## src/rtl/mem_array_rw_if.sv

```systemverilog
// Request/response bus of mem_array_rw: valid/ready request, fixed-latency read response.
// The parity pair (inj_perr, rsp_perr) exists only when MEM_PARITY_EN is defined.
interface mem_array_rw_if #(
  parameter int DATA_W = 8,
  parameter int ADDR_W = 3
);
  logic              req_valid;
  logic              req_ready;
  logic              req_we;
  logic [ADDR_W-1:0] req_addr;
  logic [DATA_W-1:0] req_wdata;
  logic              rsp_valid;
  logic [DATA_W-1:0] rsp_rdata;
  logic              rsp_err;
`ifdef MEM_PARITY_EN
  logic              inj_perr;
  logic              rsp_perr;

  modport master (
    output req_valid, req_we, req_addr, req_wdata, inj_perr,
    input  req_ready, rsp_valid, rsp_rdata, rsp_err, rsp_perr
  );
  modport slave (
    input  req_valid, req_we, req_addr, req_wdata, inj_perr,
    output req_ready, rsp_valid, rsp_rdata, rsp_err, rsp_perr
  );
`else
  modport master (
    output req_valid, req_we, req_addr, req_wdata,
    input  req_ready, rsp_valid, rsp_rdata, rsp_err
  );
  modport slave (
    input  req_valid, req_we, req_addr, req_wdata,
    output req_ready, rsp_valid, rsp_rdata, rsp_err
  );
`endif
endinterface

```

## src/rtl/mem_array_rw.sv

```systemverilog
// DEPTH x DATA_W word memory that zero-sweeps itself after reset or clr, with 1-cycle read latency.
// Define MEM_PARITY_EN to store an even-parity bit per word and report rsp_perr on reads.
module mem_array_rw #(
  parameter int DATA_W = 8,
  parameter int DEPTH  = 8,
  parameter int ADDR_W = $clog2(DEPTH)
) (
  input  logic          clk,
  input  logic          rst_n,
  input  logic          clr,
  output logic          init_busy,
  mem_array_rw_if.slave bus
);

`ifdef MEM_PARITY_EN
  localparam int MEM_W = DATA_W + 1;
`else
  localparam int MEM_W = DATA_W;
`endif
  localparam logic [ADDR_W:0]   DEPTH_L  = (ADDR_W + 1)'(DEPTH);
  localparam logic [ADDR_W-1:0] LAST_PTR = ADDR_W'(DEPTH - 1);

  typedef enum logic {ST_INIT, ST_IDLE} state_t;

  state_t            state_q, state_d;
  logic [ADDR_W-1:0] ptr_q, ptr_d;
  logic              rsp_valid_q, rsp_valid_d;
  logic              rsp_err_q, rsp_err_d;
  logic [DATA_W-1:0] rsp_rdata_q, rsp_rdata_d;
`ifdef MEM_PARITY_EN
  logic              rsp_perr_q, rsp_perr_d;
`endif

  logic [MEM_W-1:0]  mem [DEPTH];
  logic              mem_we;
  logic [ADDR_W-1:0] mem_waddr;
  logic [MEM_W-1:0]  mem_wdata;
  logic [MEM_W-1:0]  wr_word;
  logic [MEM_W-1:0]  rd_word;
  logic              ready;
  logic              accept;
  logic              in_range;

  always_comb begin
    ready    = (state_q == ST_IDLE) && !clr;
    accept   = bus.req_valid && ready;
    in_range = ({1'b0, bus.req_addr} < DEPTH_L);
    rd_word  = mem[in_range ? bus.req_addr : '0];
`ifdef MEM_PARITY_EN
    wr_word  = {(^bus.req_wdata) ^ bus.inj_perr, bus.req_wdata};
`else
    wr_word  = bus.req_wdata;
`endif
  end

  // Next state, sweep pointer and array write port.
  always_comb begin
    state_d   = state_q;
    ptr_d     = ptr_q;
    mem_we    = 1'b0;
    mem_waddr = bus.req_addr;
    mem_wdata = wr_word;
    case (state_q)
      ST_INIT: begin
        mem_we    = 1'b1;
        mem_waddr = ptr_q;
        mem_wdata = '0;
        ptr_d     = ptr_q + 1'b1;
        if (ptr_q == LAST_PTR) begin
          state_d = ST_IDLE;
          ptr_d   = '0;
        end
      end
      ST_IDLE: begin
        if (clr) begin
          state_d = ST_INIT;
          ptr_d   = '0;
        end else if (accept && bus.req_we && in_range) begin
          mem_we = 1'b1;
        end
      end
      default: begin
        state_d = ST_INIT;
        ptr_d   = '0;
      end
    endcase
  end

  // Read response; rdata holds its last value between responses.
  always_comb begin
    rsp_valid_d = accept && !bus.req_we;
    rsp_err_d   = rsp_valid_d && !in_range;
    rsp_rdata_d = rsp_rdata_q;
    if (rsp_valid_d) begin
      rsp_rdata_d = in_range ? rd_word[DATA_W-1:0] : '0;
    end
`ifdef MEM_PARITY_EN
    rsp_perr_d  = rsp_valid_d && in_range && (rd_word[DATA_W] != (^rd_word[DATA_W-1:0]));
`endif
  end

  always_ff @(posedge clk or negedge rst_n) begin
    if (!rst_n) begin
      state_q     <= ST_INIT;
      ptr_q       <= '0;
      rsp_valid_q <= 1'b0;
      rsp_err_q   <= 1'b0;
      rsp_rdata_q <= '0;
`ifdef MEM_PARITY_EN
      rsp_perr_q  <= 1'b0;
`endif
    end else begin
      state_q     <= state_d;
      ptr_q       <= ptr_d;
      rsp_valid_q <= rsp_valid_d;
      rsp_err_q   <= rsp_err_d;
      rsp_rdata_q <= rsp_rdata_d;
`ifdef MEM_PARITY_EN
      rsp_perr_q  <= rsp_perr_d;
`endif
    end
  end

  // Storage has no reset; the sweep is what clears it.
  always_ff @(posedge clk) begin
    if (mem_we) begin
      mem[mem_waddr] <= mem_wdata;
    end
  end

  assign bus.req_ready = ready;
  assign bus.rsp_valid = rsp_valid_q;
  assign bus.rsp_err   = rsp_err_q;
  assign bus.rsp_rdata = rsp_rdata_q;
`ifdef MEM_PARITY_EN
  assign bus.rsp_perr  = rsp_perr_q;
`endif
  assign init_busy     = (state_q == ST_INIT);

endmodule
```

## src/flat_wrapper.sv

```systemverilog
// flat-port wrapper written by rule: the top's interface ports become plain ports
module mem_array_rw_flat 
#(
  parameter int DATA_W = 8,
  parameter int DEPTH  = 8,
  parameter int ADDR_W = $clog2(DEPTH)
)
  (clk, rst_n, clr, init_busy, bus_req_valid, bus_req_we, bus_req_addr, bus_req_wdata, bus_req_ready, bus_rsp_valid, bus_rsp_rdata, bus_rsp_err);
  mem_array_rw_if #(.DATA_W(DATA_W), .ADDR_W(ADDR_W)) bus_i ();
  input  logic clk;
  input  logic rst_n;
  input  logic clr;
  output logic init_busy;
  input wire logic [$bits(bus_i.req_valid)-1:0] bus_req_valid;
  input wire logic [$bits(bus_i.req_we)-1:0] bus_req_we;
  input wire logic [$bits(bus_i.req_addr)-1:0] bus_req_addr;
  input wire logic [$bits(bus_i.req_wdata)-1:0] bus_req_wdata;
  output wire logic [$bits(bus_i.req_ready)-1:0] bus_req_ready;
  output wire logic [$bits(bus_i.rsp_valid)-1:0] bus_rsp_valid;
  output wire logic [$bits(bus_i.rsp_rdata)-1:0] bus_rsp_rdata;
  output wire logic [$bits(bus_i.rsp_err)-1:0] bus_rsp_err;
  assign bus_i.req_valid = bus_req_valid;
  assign bus_i.req_we = bus_req_we;
  assign bus_i.req_addr = bus_req_addr;
  assign bus_i.req_wdata = bus_req_wdata;
  assign bus_req_ready = bus_i.req_ready;
  assign bus_rsp_valid = bus_i.rsp_valid;
  assign bus_rsp_rdata = bus_i.rsp_rdata;
  assign bus_rsp_err = bus_i.rsp_err;
  mem_array_rw #(.DATA_W(DATA_W), .DEPTH(DEPTH), .ADDR_W(ADDR_W)) u_core (.clk(clk), .rst_n(rst_n), .clr(clr), .init_busy(init_busy), .bus(bus_i));
endmodule
```

## config.mk

```make
export PLATFORM = ihp-sg13g2
export DESIGN_NAME = mem_array_rw_flat
export DESIGN_NICKNAME = d
export VERILOG_FILES = /design/src/rtl/mem_array_rw_if.sv /design/src/rtl/mem_array_rw.sv /design/src/flat_wrapper.sv
export SDC_FILE = /design/constraint.sdc
export NUM_CORES = 1
export LEC_CHECK = 0
export BUFFER_PORTS_ARGS = -buffer_cell sg13g2_buf_4
export CORE_ASPECT_RATIO = 0.8
export CORE_MARGIN = 25
export CORE_UTILIZATION = 62
export DETAILED_ROUTE_END_ITERATION = 10
export PLACE_DENSITY = 0.92
export SETUP_SLACK_MARGIN = 0.15
export SYNTH_ARGS = -nofsm -noshare
export SYNTH_HDL_FRONTEND = slang
export SYNTH_SLANG_ARGS = --single-unit
```

## constraint.sdc

```tcl
create_clock -name clk -period 2.7 [get_ports clk]
set_clock_uncertainty 0.2 [all_clocks]
set_input_delay 0.405 -clock clk [delete_from_list [all_inputs] [get_ports clk]]
set_output_delay 0.405 -clock clk [all_outputs]
set_load 0.03 [all_outputs]
```

==> results of run 1 <==
==> where the power goes <==
part / switching, µW / internal (µW)
Clock: 287 / 449
Sequential: 160 / 2160
Combinational: 459 / 599
Total: 906 / 3200
==> layout by cell type (no fill, tap or decap), types with 9 or more instances in the layout <==
cell type | synthesis | routed
o21ai_1 | 9 | 9
mux2_1 | 104 | 104
dfrbpq_1 | 77 | 77
buf_8 | 0 | 16
buf_1 | 14 | 11
buf_4 | 0 | 27
tiehi | 1 | 64
==> critical path: cells and delay by family, from the launching register on <==
family          cells  cell delay (ns)
simple gates        1             0.23
flops               1             0.20
buf+inv             3             0.59
mux                 1             0.20
compound gates      1             0.20
==> metrics by stage <==
stage,cell area (µm²),cells,util (%),setup slack (ns),hold slack [ns]
after CTS,7780,362,74.8,0.967,0.0729
final,7780,362,74.8,0.963,0.0844
after floorplan,7080,322,-,1.19,0.0934
after detailed placement,7380,342,70.9,0.901,0.110
after global routing,7780,362,74.8,0.835,0.0553
after global placement,7380,342,70.9,0.916,0.108
==> final cells by class <==
| class | instances | area, µm² | share of cell area (%) |
|---|---|---|---|
| flip-flops and latches | 77 | 3770 | 48.5 |
| multi-input cells | 157 | 2640 | 33.9 |
| tie cells | 65 | 472 | 6.06 |
| repair buffers | 38 | 466 | 5.99 |
| clock buffers | 17 | 392 | 5.03 |
| inverters | 5 | 27.2 | 0.350 |
| clock inverters | 3 | 16.3 | 0.210 |
==> layer usage <==
metal,part of all wire (%),up-vias,global-route usage (%)
Metal5,0,-,0
Metal3,46,34,10.6
Metal1,-,1138,-
Metal2,53,998,15.5
Metal4,1.7,0,0
==> state kept, by name, summed over array words and instances (netlist names) <==
signal	count
u_core.bus.rsp_valid	1
u_core.mem	64
u_core.bus.rsp_rdata	8
u_core.state_q	1
u_core.ptr_q	3
==> logic make-up (layout without fill, tap and decap cells) <==
| kind of cell | after synthesis | in the layout | synth area share [%] |
|---|---|---|---|
| xor gates and xnor gates | 2 | 2 | 0.438 |
| muxes | 112 | 112 | 33.1 |
| buffers and inverters | 23 | 63 | 3.04 |
| AOI/OAI and AO/OA | 10 | 10 | 1.42 |
| and+or+nand+nor | 33 | 33 | 4.87 |
| other | 2 | 65 | 0.219 |
| DFF | 77 | 77 | 56.9 |
==> worst paths after layout <==
check / startpoint / to / slack [ns]
min reg2reg: u_core.mem[4][1] / u_core.mem[4][1] / 0.12
max in group asynchronous: rst_n / u_core.bus.rsp_rdata[4] / 1.95
min: rst_n / u_core.state_q / 0.08
max: u_core.state_q / u_core.mem[0][3] / 0.96
min in group clk: clr / u_core.ptr_q[1] / 0.11
max reg2reg: u_core.state_q / u_core.mem[0][3] / 0.96
==> results.txt, run 1 <==
Tmin final: 1.74 ns
DP HPWL: 7680 µm
CP cell instances: buf_1 > buf_1 > buf_1 > a21o_1 > nand2_2 > mux2_1
CTS root buf: buf_4
Slowest-stage cell, CP: buf_1
Starting Density: 63.7%
PD cells: 528 nW/µm²
vias: 2170
Reg clk slew, reported paths: 0.03 ns
Worst slew margin: 79.9%
setup_tns: 0 ns
Max Freq: 576 MHz
Mapped Area: 6630 µm²
min-delay worst type: input port to async pin
Syn Inst Count: 259
first-pass GRT wire length: 16400 µm
Post-Route WL: 10400 µm
post-cts sizing count: 0
Tapcells: 0
CP peak stage delay: 0.24 ns
antenna violation net count after detailed routing: 0
wl on Metal2: 5450 µm
Area contributors post-synth: dfrbpq_1 (57%), mux2_1 (28%), mux4_1 (4.6%)
Final Hold Viols: 0
CTS tree: done
CP startpoint kind: register
Req. time, crit path: 2.71 ns
# Post-CTS Setup Buffers: 0
fillcell total: 417
die height: 142 µm
Metal4 wire length: 177 µm
Synth top area share: 56.9%
worst r2r path cells: 6
RSZ-0062 raised after global routing: no
port buffer count: 26
failing checks: max-fanout violations
Critical Path End Type: register
top post-synthesis cells by count: mux2_1 (104), dfrbpq_1 (77), buf_1 (14)
DRC: 0
max-cap check violation count: 0
pin count of the biggest net entering global routing: 17
Worst EP arrival: 1.75 ns
vias per cell: 5.99
Final nets: 377
Slew Limit Fails: 0
CTS H-tree depth: 4
max-fanout violation count: 1
cell taking the most area after synthesis: dfrbpq_1
clk buf depth: 2
Setup Crit Path Kind: register to register
Yosys cell types: 22
setup violators final: 0
synthesized flop and latch total: 77
CTS buffer count: 17
Iter 0 DRT Violations: 138
Layout area overhead: 17.5%
drt wl/cell: 28.7 µm
Clk Latency, worst-skew pair: 0.33 ns
Metal3 WL: 4750 µm
antenna violations before repair: 0
peak supply drop: 0.00532 V
Syn. warnings: 1
clock sink total: 77
Placeable Area: 10400 µm²
Slew @ Worst Pin: 0.503 ns
drt pass-1 iters: 4
crit-path max FO: 8
ys flop type: dfrbpq_1
fraction of layout cells with a size suffix above 1: 14.4%
Tot Pwr: 4110 µW
vias in the first global route: 2367
Hold Buf Count CTS: 0
GRT Resource Usage Total: 6.39%
Avg Cell Area, Syn: 25.6 µm²
# IOs: 28
standard-cell row count: 24
Pleak: 0.219 µW
CP dominant cell by count: buf_1
GRT overflow: 0
die area: 23600 µm²
Final period util: 64.3%
status: complete, but fails checks
number of diodes: 0
RD Place Congestion: 0.479
count leader, synth: mux2_1
Seq/Total Area, Yosys: 56.9%
die width: 166 µm
Power figures use the tool's default switching activity.
==> inputs of run 2 (changes only) <==
Settings changed: CORE_UTILIZATION 62 to 59, PLACE_DENSITY 0.92 to 0.88.
Clock period 2.7 ns to 1.7 ns, I/O delays scaled along.
==> run 2 against run 1 <==
Net effect: the flow still finishes with violations (max-fanout violations); die area increased by 3.4%; routed wire length rose by 7.5%; worst hold slack lost 0.071 ns; power is 64% higher; critical path type is now input port to register; critical endpoint is now u_core.mem[1][4]; largest power group unchanged; highest routed layer unchanged.
==> results.txt, run 2 (synthesis gave the netlist of run 1 again) <==
status: complete, but fails checks (unchanged)
failing checks: max-fanout violations (unchanged)
area taken by multi-input logic gates: 2640 µm² (unchanged)
Tmin final: 1.52 ns
# IOs: 28 (unchanged)
Final nets: 402 (was 377)
RSZ-0062 raised after global routing: no (unchanged)
Max Freq: 657 MHz
fraction of layout cells with a size suffix above 1: 16.8% (was 14.4%)
number of diodes: 0 (unchanged)
min-delay worst type: input port to register (was input port to async pin)
setup violators final: 0 (unchanged)
vias: 2221 (was 2170)
hold slack: 0.0132 ns (was 0.0844 ns)
antenna violations before repair: 0 (unchanged)
Layout area overhead: 22.1% (was 17.5%)
DRC: 0 (unchanged)
GRT Resource Usage Total: 6.27% (was 6.39%)
drt wl/cell: 28.8 µm (was 28.7 µm)
die area: 24400 µm² (was 23600 µm²)
first-pass GRT wire length: 16800 µm (was 16400 µm)
Worst slew margin: 81.1% (was 79.9%)
most frequent cells in the layout: mux2_1 (104), dfrbpq_1 (76), tiehi (64) (was mux2_1 (104), dfrbpq_1 (77), tiehi (64))
peak supply drop: 0.0104 V (was 0.00532 V)
Pleak: 0.223 µW (was 0.219 µW)
setup_tns: 0 ns (unchanged)
Reg clk slew, reported paths: 0.03 ns (about the same)
port buffer count: 26 (unchanged)
Placeable Area: 10700 µm² (was 10400 µm²)
drt pass-1 iters: 4 (unchanged)
CTS root buf: buf_4 (unchanged)
max reg flops: 64 (unchanged)
CP startpoint kind: input port (was register)
FF+latch area: 3770 µm² (about the same)
Critical Path End Type: register (unchanged)
PD cells: 831 nW/µm² (was 528 nW/µm²)
Req. time, crit path: 1.72 ns (was 2.71 ns)
fillcell total: 412 (was 417)
Clk Latency, worst-skew pair: 0.34 ns (was 0.33 ns)
clock sink total: 77 (unchanged)
Post-Route WL: 11200 µm (was 10400 µm)
CTS H-tree depth: 4 (unchanged)
GRT overflow: 0 (unchanged)
standard-cell row count: 24 (unchanged)
Iter 0 DRT Violations: 105 (was 138)
Slew Limit Fails: 0 (unchanged)
Worst EP arrival: 1.54 ns (was 1.75 ns)
pin count of the biggest net entering global routing: 17 (unchanged)
crit-path max FO: 6 (was 8)
CTS tree: done (unchanged)
Starting Density: 62.1% (was 63.7%)
CTS buffer count: 17 (unchanged)
die height: 145 µm (was 142 µm)
Final Hold Viols: 0 (unchanged)
antenna violation net count after detailed routing: 0 (unchanged)
DP HPWL: 7880 µm (was 7680 µm)
vias per cell: 5.74 (was 5.99)
max-cap check violation count: 0 (unchanged)
clk buf depth: 2 (unchanged)
max-fanout violation count: 1 (unchanged)
RD Place Congestion: 0.512 (was 0.479)
Tapcells: 0 (unchanged)
Final period util: 89.5%
Setup Crit Path Kind: input port to register (was register to register)
vias in the first global route: 2433 (was 2367)
Largest Register: u_core.mem (unchanged)
Slew @ Worst Pin: 0.474 ns (was 0.503 ns)
die width: 168 µm (was 166 µm)
commonest non-fill, non-tap cell in the layout: mux2_1 (unchanged)
-- run 2: cell types whose count changed in the layout (fill, tap and decap cells not counted) --
cell	before	now
buf_1	11	20
buf_4	27	36
dlygate4sd3_1	0	4
buf_2	1	3
buf_8	16	17
dfrbpq_1	77	76
dfrbpq_2	0	1
-- run 2: area by class of cell --
type | count | area share (%)
repair buffers | 63 | 9.51
multi-input cells | 157 | 32.6
tie cells | 65 | 5.83
inverters | 5 | 0.336
flip-flops and latches | 77 | 46.7
clock inverters | 3 | 0.202
clock buffers | 17 | 4.85
-- run 2: what timing repair did --
action,in CTS,in global routing
hold endpoints to repair,9,0
pin swaps,4,3
setup buffers,7,6
hold buffers,4,0
endpoints found under the setup margin,22,39
gates resized for setup,1,4
-- run 2: worst max-delay path, cell delays in order --
cell           delay [ns]
dlygate4sd3_1        0.35
buf_4                0.09
nand4_1              0.11
o21ai_1              0.30
nand2_2              0.14
buf_4                0.15
mux2_1               0.14
-- run 2: final timing paths --
kind,cells past startpoint,to,startpoint,slack [ns]
worst max-delay path,7,u_core.mem[1][4],bus_req_we,0.18
worst min-delay path,3,u_core.ptr_q[0],clr,0.01
worst max register to register,8,u_core.mem[4][4],u_core.state_q,0.23
worst min register to register,1,u_core.mem[1][6],u_core.mem[1][6],0.12
max in group asynchronous,3,u_core.bus.rsp_rdata[6],rst_n,0.67
min in group asynchronous,2,u_core.ptr_q[2],rst_n,0.31
-- run 2: routing by layer --
| layer | GRT usage, % | vias to the layer above | routed length [µm] |
|---|---|---|---|
| Metal5 | 0 | - | 0 |
| Metal4 | 0.0725 | 0 | 117 |
| Metal2 | 14.5 | 1017 | 5840 |
| Metal1 | - | 1182 | - |
| Metal3 | 10.9 | 22 | 5200 |
-- run 2: through the flow --
| step | total power (µW) | worst slack [ns] | instance area (µm²) | util [%] | std cells |
|---|---|---|---|---|---|
| after floorplan | 4920 | 0.344 | 7080 | - | 322 |
| after global placement | 5340 | 0.103 | 7450 | 69.8 | 350 |
| after detailed placement | 5400 | 0.0597 | 7450 | 69.8 | 350 |
| after CTS | 6670 | 0.152 | 8020 | 75.2 | 381 |
| after global routing | 7010 | 0.167 | 8090 | 75.8 | 387 |
| final | 6720 | 0.179 | 8090 | 75.8 | 387 |
-- run 2: report_power, final --
| group | switching [µW] | internal (µW) |
|---|---|---|
| logic | 750 | 1090 |
| clock network | 474 | 714 |
| registers | 262 | 3430 |
==> inputs of run 3 (changes only) <==
Settings changed: CELL_PAD_IN_SITES_DETAIL_PLACEMENT set to 1, CELL_PAD_IN_SITES_GLOBAL_PLACEMENT set to 2, CORE_UTILIZATION 59 to 45.
==> run 3 against run 2 <==
Net effect: the flow still finishes with violations (max-fanout violations); critical path depth shrank 2; sequential share of layout area grew 0.78 points; register-to-register slack is essentially flat; cell count shrank 4.1%; sequential power is essentially flat; power shrank 1.1%; critical path type is now input port to output port.
==> results.txt, run 3 (synthesis gave the netlist of run 1 again) <==
commonest non-fill, non-tap cell in the layout: mux2_1 (unchanged)
Layout area overhead: 20.0% (was 22.1%)
RSZ-0062 raised after global routing: yes (was no)
clk buf depth: 2 (unchanged)
Finished Layout Cells: 371 (was 387)
Tot Pwr: 6650 µW (was 6720 µW)
Critical Path End Type: output port (was register)
peak supply drop: 0.00659 V (was 0.0104 V)
Clk Latency, worst-skew pair: 0.33 ns (was 0.34 ns)
utilization after layout: 55.7% (was 75.8%)
Tmin final: 1.51 ns (was 1.52 ns)
CP peak stage delay: 0.36 ns (was 0.35 ns)
Tapcells: 0 (unchanged)
antenna violations before repair: 0 (unchanged)
min-delay worst type: input port to register (unchanged)
Iter 0 DRT Violations: 101 (was 105)
die area: 29400 µm² (was 24400 µm²)
Req. time, crit path: 1.24 ns (was 1.72 ns)
DRC: 0 (unchanged)
Largest Register: u_core.mem (unchanged)
Starting Density: 46.4% (was 62.1%)
number of diodes: 0 (unchanged)
max-cap check violation count: 0 (unchanged)
CP startpoint kind: input port (unchanged)
standard-cell row count: 28 (was 24)
vias: 2174 (was 2221)
dpl cells: 345 (was 350)
CTS tree: done (unchanged)
port buffer count: 26 (unchanged)
Slew @ Worst Pin: 0.298 ns (was 0.474 ns)
DP HPWL: 8210 µm (was 7880 µm)
Placeable Area: 14300 µm² (was 10700 µm²)
GRT Resource Usage Total: 5.51% (was 6.27%)
antenna violation net count after detailed routing: 0 (unchanged)
clock sink total: 77 (unchanged)
failing checks: max-fanout violations (unchanged)
max reg flops: 64 (unchanged)
crit-path max FO: 5 (was 6)
vias per cell: 5.86 (was 5.74)
Post-Route WL: 11500 µm (was 11200 µm)
die width: 186 µm (was 168 µm)
GRT overflow: 0 (unchanged)
vias in the first global route: 2455 (was 2433)
PD cells: 836 nW/µm² (was 831 nW/µm²)
CTS root buf: buf_4 (unchanged)
Reg clk slew, reported paths: 0.03 ns (about the same)
CP dominant cell by count: buf_4 (unchanged)
RD Place Congestion: 0.493 (was 0.512)
first-pass GRT wire length: 17700 µm (was 16800 µm)
fraction of layout cells with a size suffix above 1: 16.4% (was 16.8%)
setup_tns: 0 ns (unchanged)
Slowest-stage cell, CP: dlygate4sd3_1 (unchanged)
Final nets: 386 (was 402)
pin count of the biggest net entering global routing: 17 (unchanged)
Worst EP arrival: 1.06 ns (was 1.54 ns)
Setup Crit Path Kind: input port to output port (was input port to register)
Slew Limit Fails: 0 (unchanged)
CTS H-tree depth: 4 (unchanged)
setup violators final: 0 (unchanged)
max-fanout violation count: 1 (unchanged)
design area: 7950 µm² (was 8090 µm²)
# IOs: 28 (unchanged)
drt wl/cell: 31.0 µm (was 28.8 µm)
Max Freq: 661 MHz (was 657 MHz)
CP cell instances: dlygate4sd3_1 > buf_4 > nand2b_1 > inv_1 > buf_4 (was dlygate4sd3_1 > buf_4 > nand4_1 > o21ai_1 > nand2_2 > buf_4 > mux2_1)
Pleak: 0.417 µW (was 0.223 µW)
drt pass-1 iters: 4 (unchanged)
most frequent cells in the layout: mux2_1 (104), dfrbpq_1 (77), tiehi (64) (was mux2_1 (104), dfrbpq_1 (76), tiehi (64))
Final period util: 89.0% (was 89.5%)
Placed Area: 7430 µm² (was 7450 µm²)
die height: 159 µm (was 145 µm)
status: complete, but fails checks (unchanged)
Final Hold Viols: 0 (unchanged)
Worst slew margin: 88.1% (was 81.1%)
CTS buffer count: 17 (unchanged)
run 3: changes by cell type in the layout (fill, tap and decap cells not counted):
cell / before / now
dlygate4sd3_1: 4 / 2
dfrbpq_1: 76 / 77
buf_2: 3 / 4
dfrbpq_2: 1 / 0
buf_8: 17 / 20
buf_4: 36 / 29
buf_1: 20 / 9
run 3: final timing paths:
kind,start,endpoint,slack (ns),cells after the start
hold reg to reg,u_core.mem[3][3],u_core.mem[3][3],0.12,1
setup / recovery,clr,bus_req_ready,0.19,5
max in group asynchronous,rst_n,u_core.bus.rsp_rdata[3],0.66,3
hold / removal,bus_req_we,u_core.bus.rsp_valid,0.05,3
min in group asynchronous,rst_n,u_core.bus.rsp_rdata[6],0.31,2
setup reg to reg,u_core.state_q,u_core.mem[5][7],0.23,5
run 3: what timing repair did:
item                                    in CTS  in global routing
setup buffers                                2                  2
gates resized for setup                      0                  3
endpoints found under the setup margin      11                 29
hold buffers                                 2                  0
pin swaps                                    3                  2
endpoints found under the hold margin        7                  0
run 3: cell type report:
type / count / area, µm²
Clock buffer: 17 / 392
Clock inverter: 3 / 16.3
Fill cell: 836 / 6320
Inverter: 5 / 27.2
Multi-Input combinational cell: 157 / 2640
Sequential cell: 77 / 3770
Tie cell: 65 / 472
Timing Repair Buffer: 47 / 635
run 3: layer usage:
metal	global-route usage (%)	routed length, µm	up-vias
Metal3	9.10	5090	16
Metal4	0	70	0
Metal1	-	-	1155
Metal5	0	0	-
Metal2	13.3	6320	1003
run 3: critical path, delay by kind of cell:
kind	cells	cell delay (ns)
and+or+nand+nor	1	0.15
buffers and inverters	4	0.64
run 3: power by group:
group          switching [µW]  internal, µW
Combinational             751          1040
Sequential                253          3420
Clock                     463           713
run 3: metrics by stage:
step                      hold slack [ns]  setup WS (ns)
final                              0.0512          0.187
after detailed placement            0.109         0.0394
after global placement              0.108         0.0903
after floorplan                    0.0934          0.344
after global routing               0.0295          0.126
after CTS                          0.0118          0.185
